File: src/rtl/sort_ingress_packer_pkg.sv
// Shared definitions for the ingress packer: lane field layout, idle-lane fill
// and FSM state encoding.
package sort_ingress_packer_pkg;

    typedef enum logic [1:0] {
        ST_IDLE   = 2'd0,
        ST_GATHER = 2'd1,
        ST_GAP    = 2'd2
    } state_e;

    // Lanes that carry no cell this launch are driven with this bit in every position.
    localparam logic IDLE_FILL = 1'b0;

    localparam int unsigned DATA_LSB = 0;

    function automatic int unsigned id_w_f(input int unsigned port_nub);
        return $clog2(port_nub);
    endfunction

    function automatic int unsigned field_w_f(input int unsigned port_nub,
                                              input int unsigned data_width);
        return 2 * id_w_f(port_nub) + data_width;
    endfunction

    function automatic int unsigned dst_lsb_f(input int unsigned data_width);
        return data_width;
    endfunction

    function automatic int unsigned src_lsb_f(input int unsigned port_nub,
                                              input int unsigned data_width);
        return data_width + id_w_f(port_nub);
    endfunction

    // Bits needed for a counter that runs 0..n-1 (at least one bit).
    function automatic int unsigned cnt_w_f(input int unsigned n);
        return (n > 1) ? $clog2(n) : 1;
    endfunction

endpackage

File: src/rtl/sort_ingress_packer_lane_fifo.sv
// Per-lane synchronous FIFO with registered count and registered not-full /
// nonempty flags; push and pop may occur in the same cycle.
module sort_ingress_packer_lane_fifo #(
    parameter int unsigned W     = 16,
    parameter int unsigned DEPTH = 4
) (
    input  logic         clk,
    input  logic         rst_n,
    input  logic         push,
    input  logic         pop,
    input  logic [W-1:0] wdata,
    output logic [W-1:0] head_c,
    output logic         not_full,
    output logic         nonempty,
    output logic         nonempty_nxt_c
);
    localparam int unsigned PTR_W = $clog2(DEPTH);
    localparam int unsigned CNT_W = $clog2(DEPTH + 1);

    logic [W-1:0]     mem [DEPTH];
    logic [PTR_W-1:0] wr_ptr;
    logic [PTR_W-1:0] rd_ptr;
    logic [CNT_W-1:0] cnt;
    logic [CNT_W-1:0] cnt_nxt;
    logic             do_push;
    logic             do_pop;

    assign do_push        = push && not_full;
    assign do_pop         = pop && nonempty;
    assign head_c         = mem[rd_ptr];
    assign nonempty_nxt_c = (cnt_nxt != '0);

    always_comb begin
        cnt_nxt = cnt;
        if (do_push && !do_pop) begin
            cnt_nxt = cnt + CNT_W'(1);
        end else if (!do_push && do_pop) begin
            cnt_nxt = cnt - CNT_W'(1);
        end
    end

    always_ff @(posedge clk or negedge rst_n) begin
        if (!rst_n) begin
            wr_ptr   <= '0;
            rd_ptr   <= '0;
            cnt      <= '0;
            not_full <= 1'b1;
            nonempty <= 1'b0;
            for (int unsigned j = 0; j < DEPTH; j++) begin
                mem[j] <= '0;
            end
        end else begin
            if (do_push) begin
                mem[wr_ptr] <= wdata;
                wr_ptr      <= wr_ptr + PTR_W'(1);
            end
            if (do_pop) begin
                rd_ptr <= rd_ptr + PTR_W'(1);
            end
            cnt      <= cnt_nxt;
            not_full <= (cnt_nxt != CNT_W'(DEPTH));
            nonempty <= (cnt_nxt != '0);
        end
    end

endmodule

File: src/rtl/sort_ingress_packer.sv
// Ingress packer: buffers per-port cells, stamps source ids and launches aligned
// port vectors into the sorting network under fill / timeout / spacing rules.
module sort_ingress_packer
    import sort_ingress_packer_pkg::*;
#(
    parameter  int unsigned PORT_NUB   = 16,
    parameter  int unsigned DATA_WIDTH = 8,
    parameter  int unsigned FIFO_DEPTH = 4,
    parameter  int unsigned MAX_WAIT   = 8,
    parameter  int unsigned MIN_GAP    = 1,
    localparam int unsigned ID_W       = id_w_f(PORT_NUB),
    localparam int unsigned W          = field_w_f(PORT_NUB, DATA_WIDTH)
) (
    input  logic                         clk,
    input  logic                         rst_n,
    input  logic [PORT_NUB-1:0]          in_valid,
    output logic [PORT_NUB-1:0]          in_ready,
    input  logic [PORT_NUB*ID_W-1:0]     in_dst,
    input  logic [PORT_NUB*DATA_WIDTH-1:0] in_data,
    input  logic                         net_hold,
    output logic                         out_valid,
    output logic [PORT_NUB-1:0]          out_lane_valid,
    output logic [PORT_NUB*W-1:0]        port_out,
    output logic [15:0]                  launch_cnt
);
    localparam int unsigned SRC_LSB   = src_lsb_f(PORT_NUB, DATA_WIDTH);
    localparam int unsigned DST_LSB   = dst_lsb_f(DATA_WIDTH);
    localparam int unsigned WAIT_W    = cnt_w_f(MAX_WAIT);
    localparam int unsigned GAP_W     = cnt_w_f(MIN_GAP);
    localparam logic [WAIT_W-1:0] WAIT_LAST = WAIT_W'(MAX_WAIT - 1);
    localparam logic [GAP_W-1:0]  GAP_LAST  = GAP_W'((MIN_GAP > 1) ? MIN_GAP - 2 : 0);

    logic [PORT_NUB-1:0]   nonempty;
    logic [PORT_NUB-1:0]   nonempty_nxt_c;
    logic [PORT_NUB*W-1:0] vec_c;
    logic                  launch_c;
    logic                  any_full_c;
    logic                  all_ne_c;

    state_e            state_q;
    state_e            state_d;
    logic [WAIT_W-1:0] wait_q;
    logic [WAIT_W-1:0] wait_d;
    logic [GAP_W-1:0]  gap_q;
    logic [GAP_W-1:0]  gap_d;

    for (genvar i = 0; i < PORT_NUB; i++) begin : g_lane
        logic [W-1:0] wdata;
        logic [W-1:0] head_c;

        assign wdata[SRC_LSB +: ID_W]        = ID_W'(i);
        assign wdata[DST_LSB +: ID_W]        = in_dst[i*ID_W +: ID_W];
        assign wdata[DATA_LSB +: DATA_WIDTH] = in_data[i*DATA_WIDTH +: DATA_WIDTH];
        assign vec_c[i*W +: W] = nonempty[i] ? head_c : {W{IDLE_FILL}};

        sort_ingress_packer_lane_fifo #(
            .W     (W),
            .DEPTH (FIFO_DEPTH)
        ) u_fifo (
            .clk            (clk),
            .rst_n          (rst_n),
            .push           (in_valid[i]),
            .pop            (launch_c),
            .wdata          (wdata),
            .head_c         (head_c),
            .not_full       (in_ready[i]),
            .nonempty       (nonempty[i]),
            .nonempty_nxt_c (nonempty_nxt_c[i])
        );
    end

    assign any_full_c = ~&in_ready;
    assign all_ne_c   = &nonempty;

    // Launch decision and post-launch spacing.
    always_comb begin
        state_d  = state_q;
        wait_d   = wait_q;
        gap_d    = gap_q;
        launch_c = 1'b0;
        unique case (state_q)
            ST_IDLE: begin
                if (|nonempty) begin
                    state_d = ST_GATHER;
                    wait_d  = '0;
                end
            end
            ST_GATHER: begin
                if (!net_hold && (any_full_c || all_ne_c || (wait_q == WAIT_LAST))) begin
                    launch_c = 1'b1;
                    wait_d   = '0;
                    gap_d    = '0;
                    if (MIN_GAP > 1) begin
                        state_d = ST_GAP;
                    end else begin
                        state_d = (|nonempty_nxt_c) ? ST_GATHER : ST_IDLE;
                    end
                end else if (wait_q != WAIT_LAST) begin
                    wait_d = wait_q + WAIT_W'(1);
                end
            end
            ST_GAP: begin
                if (gap_q == GAP_LAST) begin
                    state_d = (|nonempty_nxt_c) ? ST_GATHER : ST_IDLE;
                    wait_d  = '0;
                end else begin
                    gap_d = gap_q + GAP_W'(1);
                end
            end
            default: state_d = ST_IDLE;
        endcase
    end

    always_ff @(posedge clk or negedge rst_n) begin
        if (!rst_n) begin
            state_q <= ST_IDLE;
            wait_q  <= '0;
            gap_q   <= '0;
        end else begin
            state_q <= state_d;
            wait_q  <= wait_d;
            gap_q   <= gap_d;
        end
    end

    // Output vector register; holds between launches.
    always_ff @(posedge clk or negedge rst_n) begin
        if (!rst_n) begin
            out_valid      <= 1'b0;
            out_lane_valid <= '0;
            port_out       <= '0;
            launch_cnt     <= '0;
        end else begin
            out_valid <= launch_c;
            if (launch_c) begin
                out_lane_valid <= nonempty;
                port_out       <= vec_c;
                launch_cnt     <= launch_cnt + 16'd1;
            end
        end
    end

endmodule

File: config.mk
export PLATFORM = ihp-sg13g2
export DESIGN_NAME = sort_ingress_packer
export DESIGN_NICKNAME = d
export VERILOG_FILES = /design/src/rtl/sort_ingress_packer_pkg.sv /design/src/rtl/sort_ingress_packer_lane_fifo.sv /design/src/rtl/sort_ingress_packer.sv
export SDC_FILE = /design/constraint.sdc
export NUM_CORES = 2
export LEC_CHECK = 0
export BUFFER_PORTS_ARGS = -buffer_cell sg13g2_buf_2
export CORE_ASPECT_RATIO = 0.8
export CORE_MARGIN = 30
export CORE_UTILIZATION = 57
export CTS_BUF_LIST = sg13g2_buf_16
export CTS_CLUSTER_DIAMETER = 150
export DETAILED_ROUTE_END_ITERATION = 8
export HOLD_SLACK_MARGIN = 0.02
export PLACE_DENSITY = 0.8
export SLEW_MARGIN = 25
export SYNTH_ARGS = -nofsm -noshare
export SYNTH_HDL_FRONTEND = slang
export SYNTH_SLANG_ARGS = --single-unit
File: constraint.sdc
create_clock -name clk -period 5.03 [get_ports clk]
set_input_delay 0.2515 -clock clk [delete_from_list [all_inputs] [get_ports clk]]
set_output_delay 0.2515 -clock clk [all_outputs]
set_load 0.1 [all_outputs]
==> Word level (Yosys, flattened, before mapping) <==
Index checks and enable logic that the tools add are counted.
{ "op_classes": {"n_reduce_logical": 143, "add_sub_neg": 67, "n_lt_le_gt_ge": 48, "bitwise": 32, "eq_ne": 24, "muxes": 159} }
{ "op_table": {"columns": ["cell", "count"], "rows": [
  ["$bwmux W64", 16],
  ["$mux W16", 64],
  ["$bmux W16 S2", 16],
  ["$demux W16 S2", 16],
  ["$mux W3", 36],
  ["$ge A3 B3 Y1 const B", 32],
  ["$not A2 Y3", 32],
  ["$logic_and A1 B1 Y1", 81],
  ["$add A2 B1 Y2 const B", 32],
  ["$ne A3 B3 Y1 const B", 18],
  ["$add A3 B1 Y3 const B", 17],
  ["$reduce_bool A3 Y1", 17],
  ["$lt A3 B1 Y1 const B", 16],
  ["$sub A3 B1 Y3 const B", 16],
  ["$logic_not A1 Y1", 34],
  ["$reduce_and A16 Y1", 2],
  ["$reduce_or A16 Y1", 2],
  ["$add A16 B1 Y16 const B", 1],
  ["$pmux W3 S3", 1],
  ["$mux W2", 3],
  ["$ne A2 B2 Y1 const B", 3],
  ["$pmux W2 S3", 1],
  ["$mux W1", 5],
  ["$reduce_and A4 Y1", 1],
  ["10 further kinds", 11]
]} }
{ "word_totals": {"out_inout_bits": 305, "inputBits": 211, "reg_bits": 1463} }

==> Depth between registers and ports, before layout <==
{ "depth": {"ltp_word": 16, "mapped_depth": 14, "mapped_depth_nobuf": 8} }

==> Hierarchy <==
Synthesis repeated with hierarchy kept, for this count alone.
{ "hier_totals": {"hier_cells": 4446, "hier_area_um2": 117924.5} }
{ "by_module_without_submodules": {"columns": ["module", "cells_per_inst", "instances", "area_each_um2"], "rows": [
  ["sort_ingress_packer_lane_fifo", 199, 16, 5909.5],
  ["sort_ingress_packer", 1262, 1, 23373.1]
]} }

==> Worst setup path after synthesis <==
OpenSTA, ideal clock, no wires.
{ "synth_timing": {"kind": "register to register", "from": "reg g_lane[4].u_fifo.nonempty", "to": "reg launch_cnt[15]", "arrival_time_ns": 1.592, "period_less_slack_ns": 1.728, "t_required_ns": 4.894, "slack_ns": 3.302, "stages_incl_launch_ff": 12, "cell_sequence": "dfrbpq_1 > buf_16 > nand4_1 > nor4_2 > or3_2 > buf_8 > nand4_1 > buf_4 > nor4_2 > nand4_1 > nor3_2 > xor2_1"} }
{ "synth_between": {"elab_chain_len": 6} }
{ "synth_lines": {"columns": ["element", "line_no", "text"], "rows": [
  ["start, declared", "sort_ingress_packer_lane_fifo.sv:14", "output logic nonempty,"],
  ["start signal, assigned", "sort_ingress_packer_lane_fifo.sv:62", "nonempty <= (cnt_nxt != '0);"],
  ["$reduce_and A16 Y1", "sort_ingress_packer.sv:73", "assign all_ne_c = &nonempty;"],
  ["$logic_or A1 B1 Y1 (2 in a row)", "sort_ingress_packer.sv:89", "if (!net_hold && (any_full_c || all_ne_c || (wait_q == WAIT_LAST))) begin"],
  ["$logic_and A1 B1 Y1", "sort_ingress_packer.sv:89", null],
  ["$mux W1", "sort_ingress_packer.sv:89", null],
  ["$mux W1", "sort_ingress_packer.sv:81", "unique case (state_q)"],
  ["end signal, assigned", "sort_ingress_packer.sv:138", "launch_cnt <= launch_cnt + 16'd1;"],
  ["end, declared", "sort_ingress_packer.sv:24", "output logic [15:0] launch_cnt"]
]} }
No other way between the ends.
A chain may end at the register's enable or synchronous reset.

==> Worst setup path after layout <==
{ "layout_timing": {"from": "reg g_lane[0].u_fifo.nonempty", "to": "reg port_out[209]"} }
{ "layout_between": {"elab_chain_len": 6} }
{ "layout_lines": {"columns": ["element", "line_no", "text"], "rows": [
  ["start, declared", "sort_ingress_packer_lane_fifo.sv:14", null],
  ["start signal, assigned", "sort_ingress_packer_lane_fifo.sv:62", null],
  ["$reduce_and A16 Y1", "sort_ingress_packer.sv:73", null],
  ["$logic_or A1 B1 Y1 (2 in a row)", "sort_ingress_packer.sv:89", null],
  ["$logic_and A1 B1 Y1", "sort_ingress_packer.sv:89", null],
  ["$mux W1", "sort_ingress_packer.sv:89", null],
  ["$mux W1", "sort_ingress_packer.sv:81", null],
  ["end signal, assigned", "sort_ingress_packer.sv:137", "port_out <= vec_c;"],
  ["end, declared", "sort_ingress_packer.sv:23", "output logic [PORT_NUB*W-1:0] port_out,"]
]} }
No other way between the ends.

==> impl_metrics.json <==
{
  "cts_made_buffers": 201,
  "cts_tree": "done",
  "setup-violations-final": 0,
  "ys_ff_latch": 1216,
  "dieArea_um2": 224000,
  "vias": 32913,
  "postSynthCellCount": 3986,
  "clock_path_buffers": 4,
  "relSlewSlack": 0.641,
  "power.total_mw": 42.9,
  "r2r_cells": 12,
  "first_global_vias": 36113,
  "finalCritPeriodShare": 0.583,
  "outcome": "complete, but fails checks",
  "drive_gt1_frac": 0.143,
  "ys_warn_count": 1,
  "cpPeakStageDelay_ps": 360,
  "syn_avg_cell_area_um2": 24.4,
  "ant_nets": 0,
  "grt_start_max_net_pins": 17,
  "dp_cells": 4467,
  "final_cells": 4868,
  "vdd_drop_max_uv": 6150,
  "p_leak_nw": 4530,
  "crit_required_ps": 5310,
  "clk_latency_ps": 420,
  "clk_pin_slew_ps": 20,
  "tightest_slew_ps": 899,
  "fin_crit_ps": 2930,
  "synth_cell_type_count": 35,
  "chipWidth_um": 522,
  "r2r_end": "port_out[209]$_DFFE_PN0P_",
  "fin_skew_ps": 16.8,
  "start_util": 0.575,
  "path_max_fanout": 8,
  "syn_area_um2": 97400,
  "whs_path_depth": 3,
  "gp_congestion": 0.557,
  "pre_cts_slack_ps": 2150,
  "final_area_um2": 114000,
  "cts_resized": 0,
  "tap-cell-count": 0,
  "power_density_nw_per_um2": 377,
  "cts_sinks": 1216,
  "grt_use_total": 0.106,
  "placed_area_um2": 101000,
  "ys_seq_area_frac": 0.611,
  "htree_levels": 5,
  "rrSetupSlack_ps": 2100,
  "fill_cells": 6705,
  "cpMostUsedCell": "buf_1",
  "route.detailed.drc": 0,
  "critPathSlowestCell": "inv_1",
  "via_per_inst": 6.76,
  "rsz0062_at_grt": "no",
  "io_buffers": 483,
  "wire_per_inst_um": 39.0,
  "report.final.slew_viol_count": 0,
  "crit_path_end_kind": "flip-flop",
  "cap_violations": 0,
  "hpwl_um": 141000,
  "violations": "max-fanout violations",
  "synth_top_cell_area_share": 0.611,
  "start_kind": "flip-flop",
  "worstSetupStartpoint": "g_lane[0].u_fifo.nonempty$_DFF_PN0_",
  "io-pin-count": 516,
  "yosysTopAreaCell": "dfrbpq_1",
  "worstHoldStart": "in_valid[15]",
  "critical_path_class": "reg -> reg",
  "finalNetCount": 5073,
  "diodes": 0,
  "hold_viol_final": 0,
  "first_iter_violations": 1394,
  "grt_pass1_wl_um": 280000,
  "fmax_mhz": 341,
  "hold_path_end": "g_lane[15].u_fifo.wr_ptr[0]$_DFFE_PN0P_",
  "synth_area_leaders": "dfrbpq_1 61%, mux2_1 14%, mux4_1 8.1%",
  "antenna_found_initial": 0,
  "cts_root_buf": "buf_16",
  "hold_slack_ps": 153,
  "finalSetupTns_ps": 0,
  "area_growth_syn_to_layout_pct": 16.9,
  "wl_um": 190000,
  "utilization": 0.673,
  "hold_class": "in -> reg",
  "rows": 97,
  "grt_overflow": 0,
  "drt_pass1_iterations": 5,
  "dieHeight_um": 430,
  "coreArea_um2": 169000,
  "arrival_ps": 3220,
  "fin_ws_ps": 2100,
  "fanout_violations": 1,
  "critical_path.cell_chain": "nand4_1, nor4_2, or3_2, nand3_1, inv_1, buf_1, buf_1, buf_1, buf_1, buf_1, nand3_1, o21ai_1",
  "rr_startpoint": "g_lane[0].u_fifo.nonempty$_DFF_PN0_"
}
-- registers in the layout (all words and copies together), names as in the netlist, 3 cells and up --
| name | cells |
|---|---|
| g_lane.u_fifo.mem | 828 |
| wait_q | 3 |
| g_lane.u_fifo.not_full | 16 |
| g_lane.u_fifo.rd_ptr | 32 |
| g_lane.u_fifo.cnt | 48 |
| port_out | 207 |
| g_lane.u_fifo.nonempty | 16 |
| out_lane_valid | 16 |
| g_lane.u_fifo.wr_ptr | 32 |
| launch_cnt | 16 |
-- where the power goes --
part / total (mW) / switching [mW] / internal, mW
combinational: 12.7 / 7.02 / 5.67
sequential: 21.3 / 2.00 / 19.3
clock: 8.97 / 2.92 / 6.04
-- layout make-up --
cell class	count	area [µm²]	share of cell area
inverters	267	1460	0.0128
multi-input cells	2030	32500	0.285
tie cells	32	232	0.00204
repair buffers	1114	10700	0.0940
flip-flops and latches	1216	59600	0.523
clock buffers	209	9480	0.0832
-- synth_stat cells --
master,instances
mux2_1,777
nor4_2,2
buf_16,1
o21ai_1,234
nand2_1,54
nor3_2,1
xor2_1,34
mux4_1,207
a221oi_1,5
dfrbpq_1,1216
nor2b_1,46
inv_1,266
xnor2_1,110
buf_4,15
nor2_1,59
nand3_1,229
buf_2,50
or3_2,1
nor3_1,54
and4_1,7
a21oi_1,15
nand4_1,14
a22oi_1,12
inv_2,1
buf_8,16
nand2b_1,1
a21o_1,17
and3_1,21
or2_1,66
buf_1,390
tielo,1
and2_1,22
nand3b_1,10
nor4_1,25
or4_1,7
-- cell families after synthesis --
group / count (synthesis) / share of synthesized area
flops: 1216 / 0.611
mux: 984 / 0.226
buf+inv: 739 / 0.0552
xor+xnor: 144 / 0.0215
compound gates: 283 / 0.0275
simple gates: 619 / 0.0586
other cells: 1 / 0.0000745
-- critical path: cells and delay by family (launching register included) --
| kind | cells | cell delay [ps] |
|---|---|---|
| simple gates | 5 | 920 |
| compound gates | 1 | 60 |
| flops | 1 | 320 |
| buf+inv | 6 | 1520 |
-- layer usage --
metal / vias to the layer above / GRT usage / wire length [µm]
Metal1: 16694 / - / -
Metal2: 15843 / 0.251 / 99700
Metal3: 374 / 0.177 / 87500
Metal4: 2 / 0.00126 / 2500
Metal5: - / 0 / 4
-- cell usage in the layout (no fill, tap or decap), types with 59 or more instances in the layout --
master | Yosys | layout
or2_1 | 66 | 66
buf_1 | 390 | 438
nor2_1 | 59 | 59
buf_2 | 50 | 484
o21ai_1 | 234 | 234
inv_1 | 266 | 266
mux4_1 | 207 | 207
mux2_1 | 777 | 777
dfrbpq_1 | 1216 | 1216
nand3_1 | 229 | 229
xnor2_1 | 110 | 110
buf_16 | 1 | 209
dlygate4sd3_1 | 0 | 192
-- worst max-delay path by stage --
| stage | to | slack, ps | depth (start not counted) |
|---|---|---|---|
| after floorplan | launch_cnt[15]$_DFFE_PN0P_ | 3300 | 11 |
| after global placement | port_out[209]$_DFFE_PN0P_ | 2240 | 12 |
| after detailed placement | port_out[209]$_DFFE_PN0P_ | 2150 | 12 |
| after CTS | port_out[150]$_DFFE_PN0P_ | 2120 | 12 |
| after global routing | port_out[209]$_DFFE_PN0P_ | 1850 | 12 |
| final | port_out[209]$_DFFE_PN0P_ | 2100 | 12 |
-- what timing repair did --
action	4_1_cts	5_1_grt
setup buffers	0	0
setup endpoints to repair	0	0
hold buffers	192	0
endpoints found under the hold margin	765	0
(Power assumes the default switching activity.)
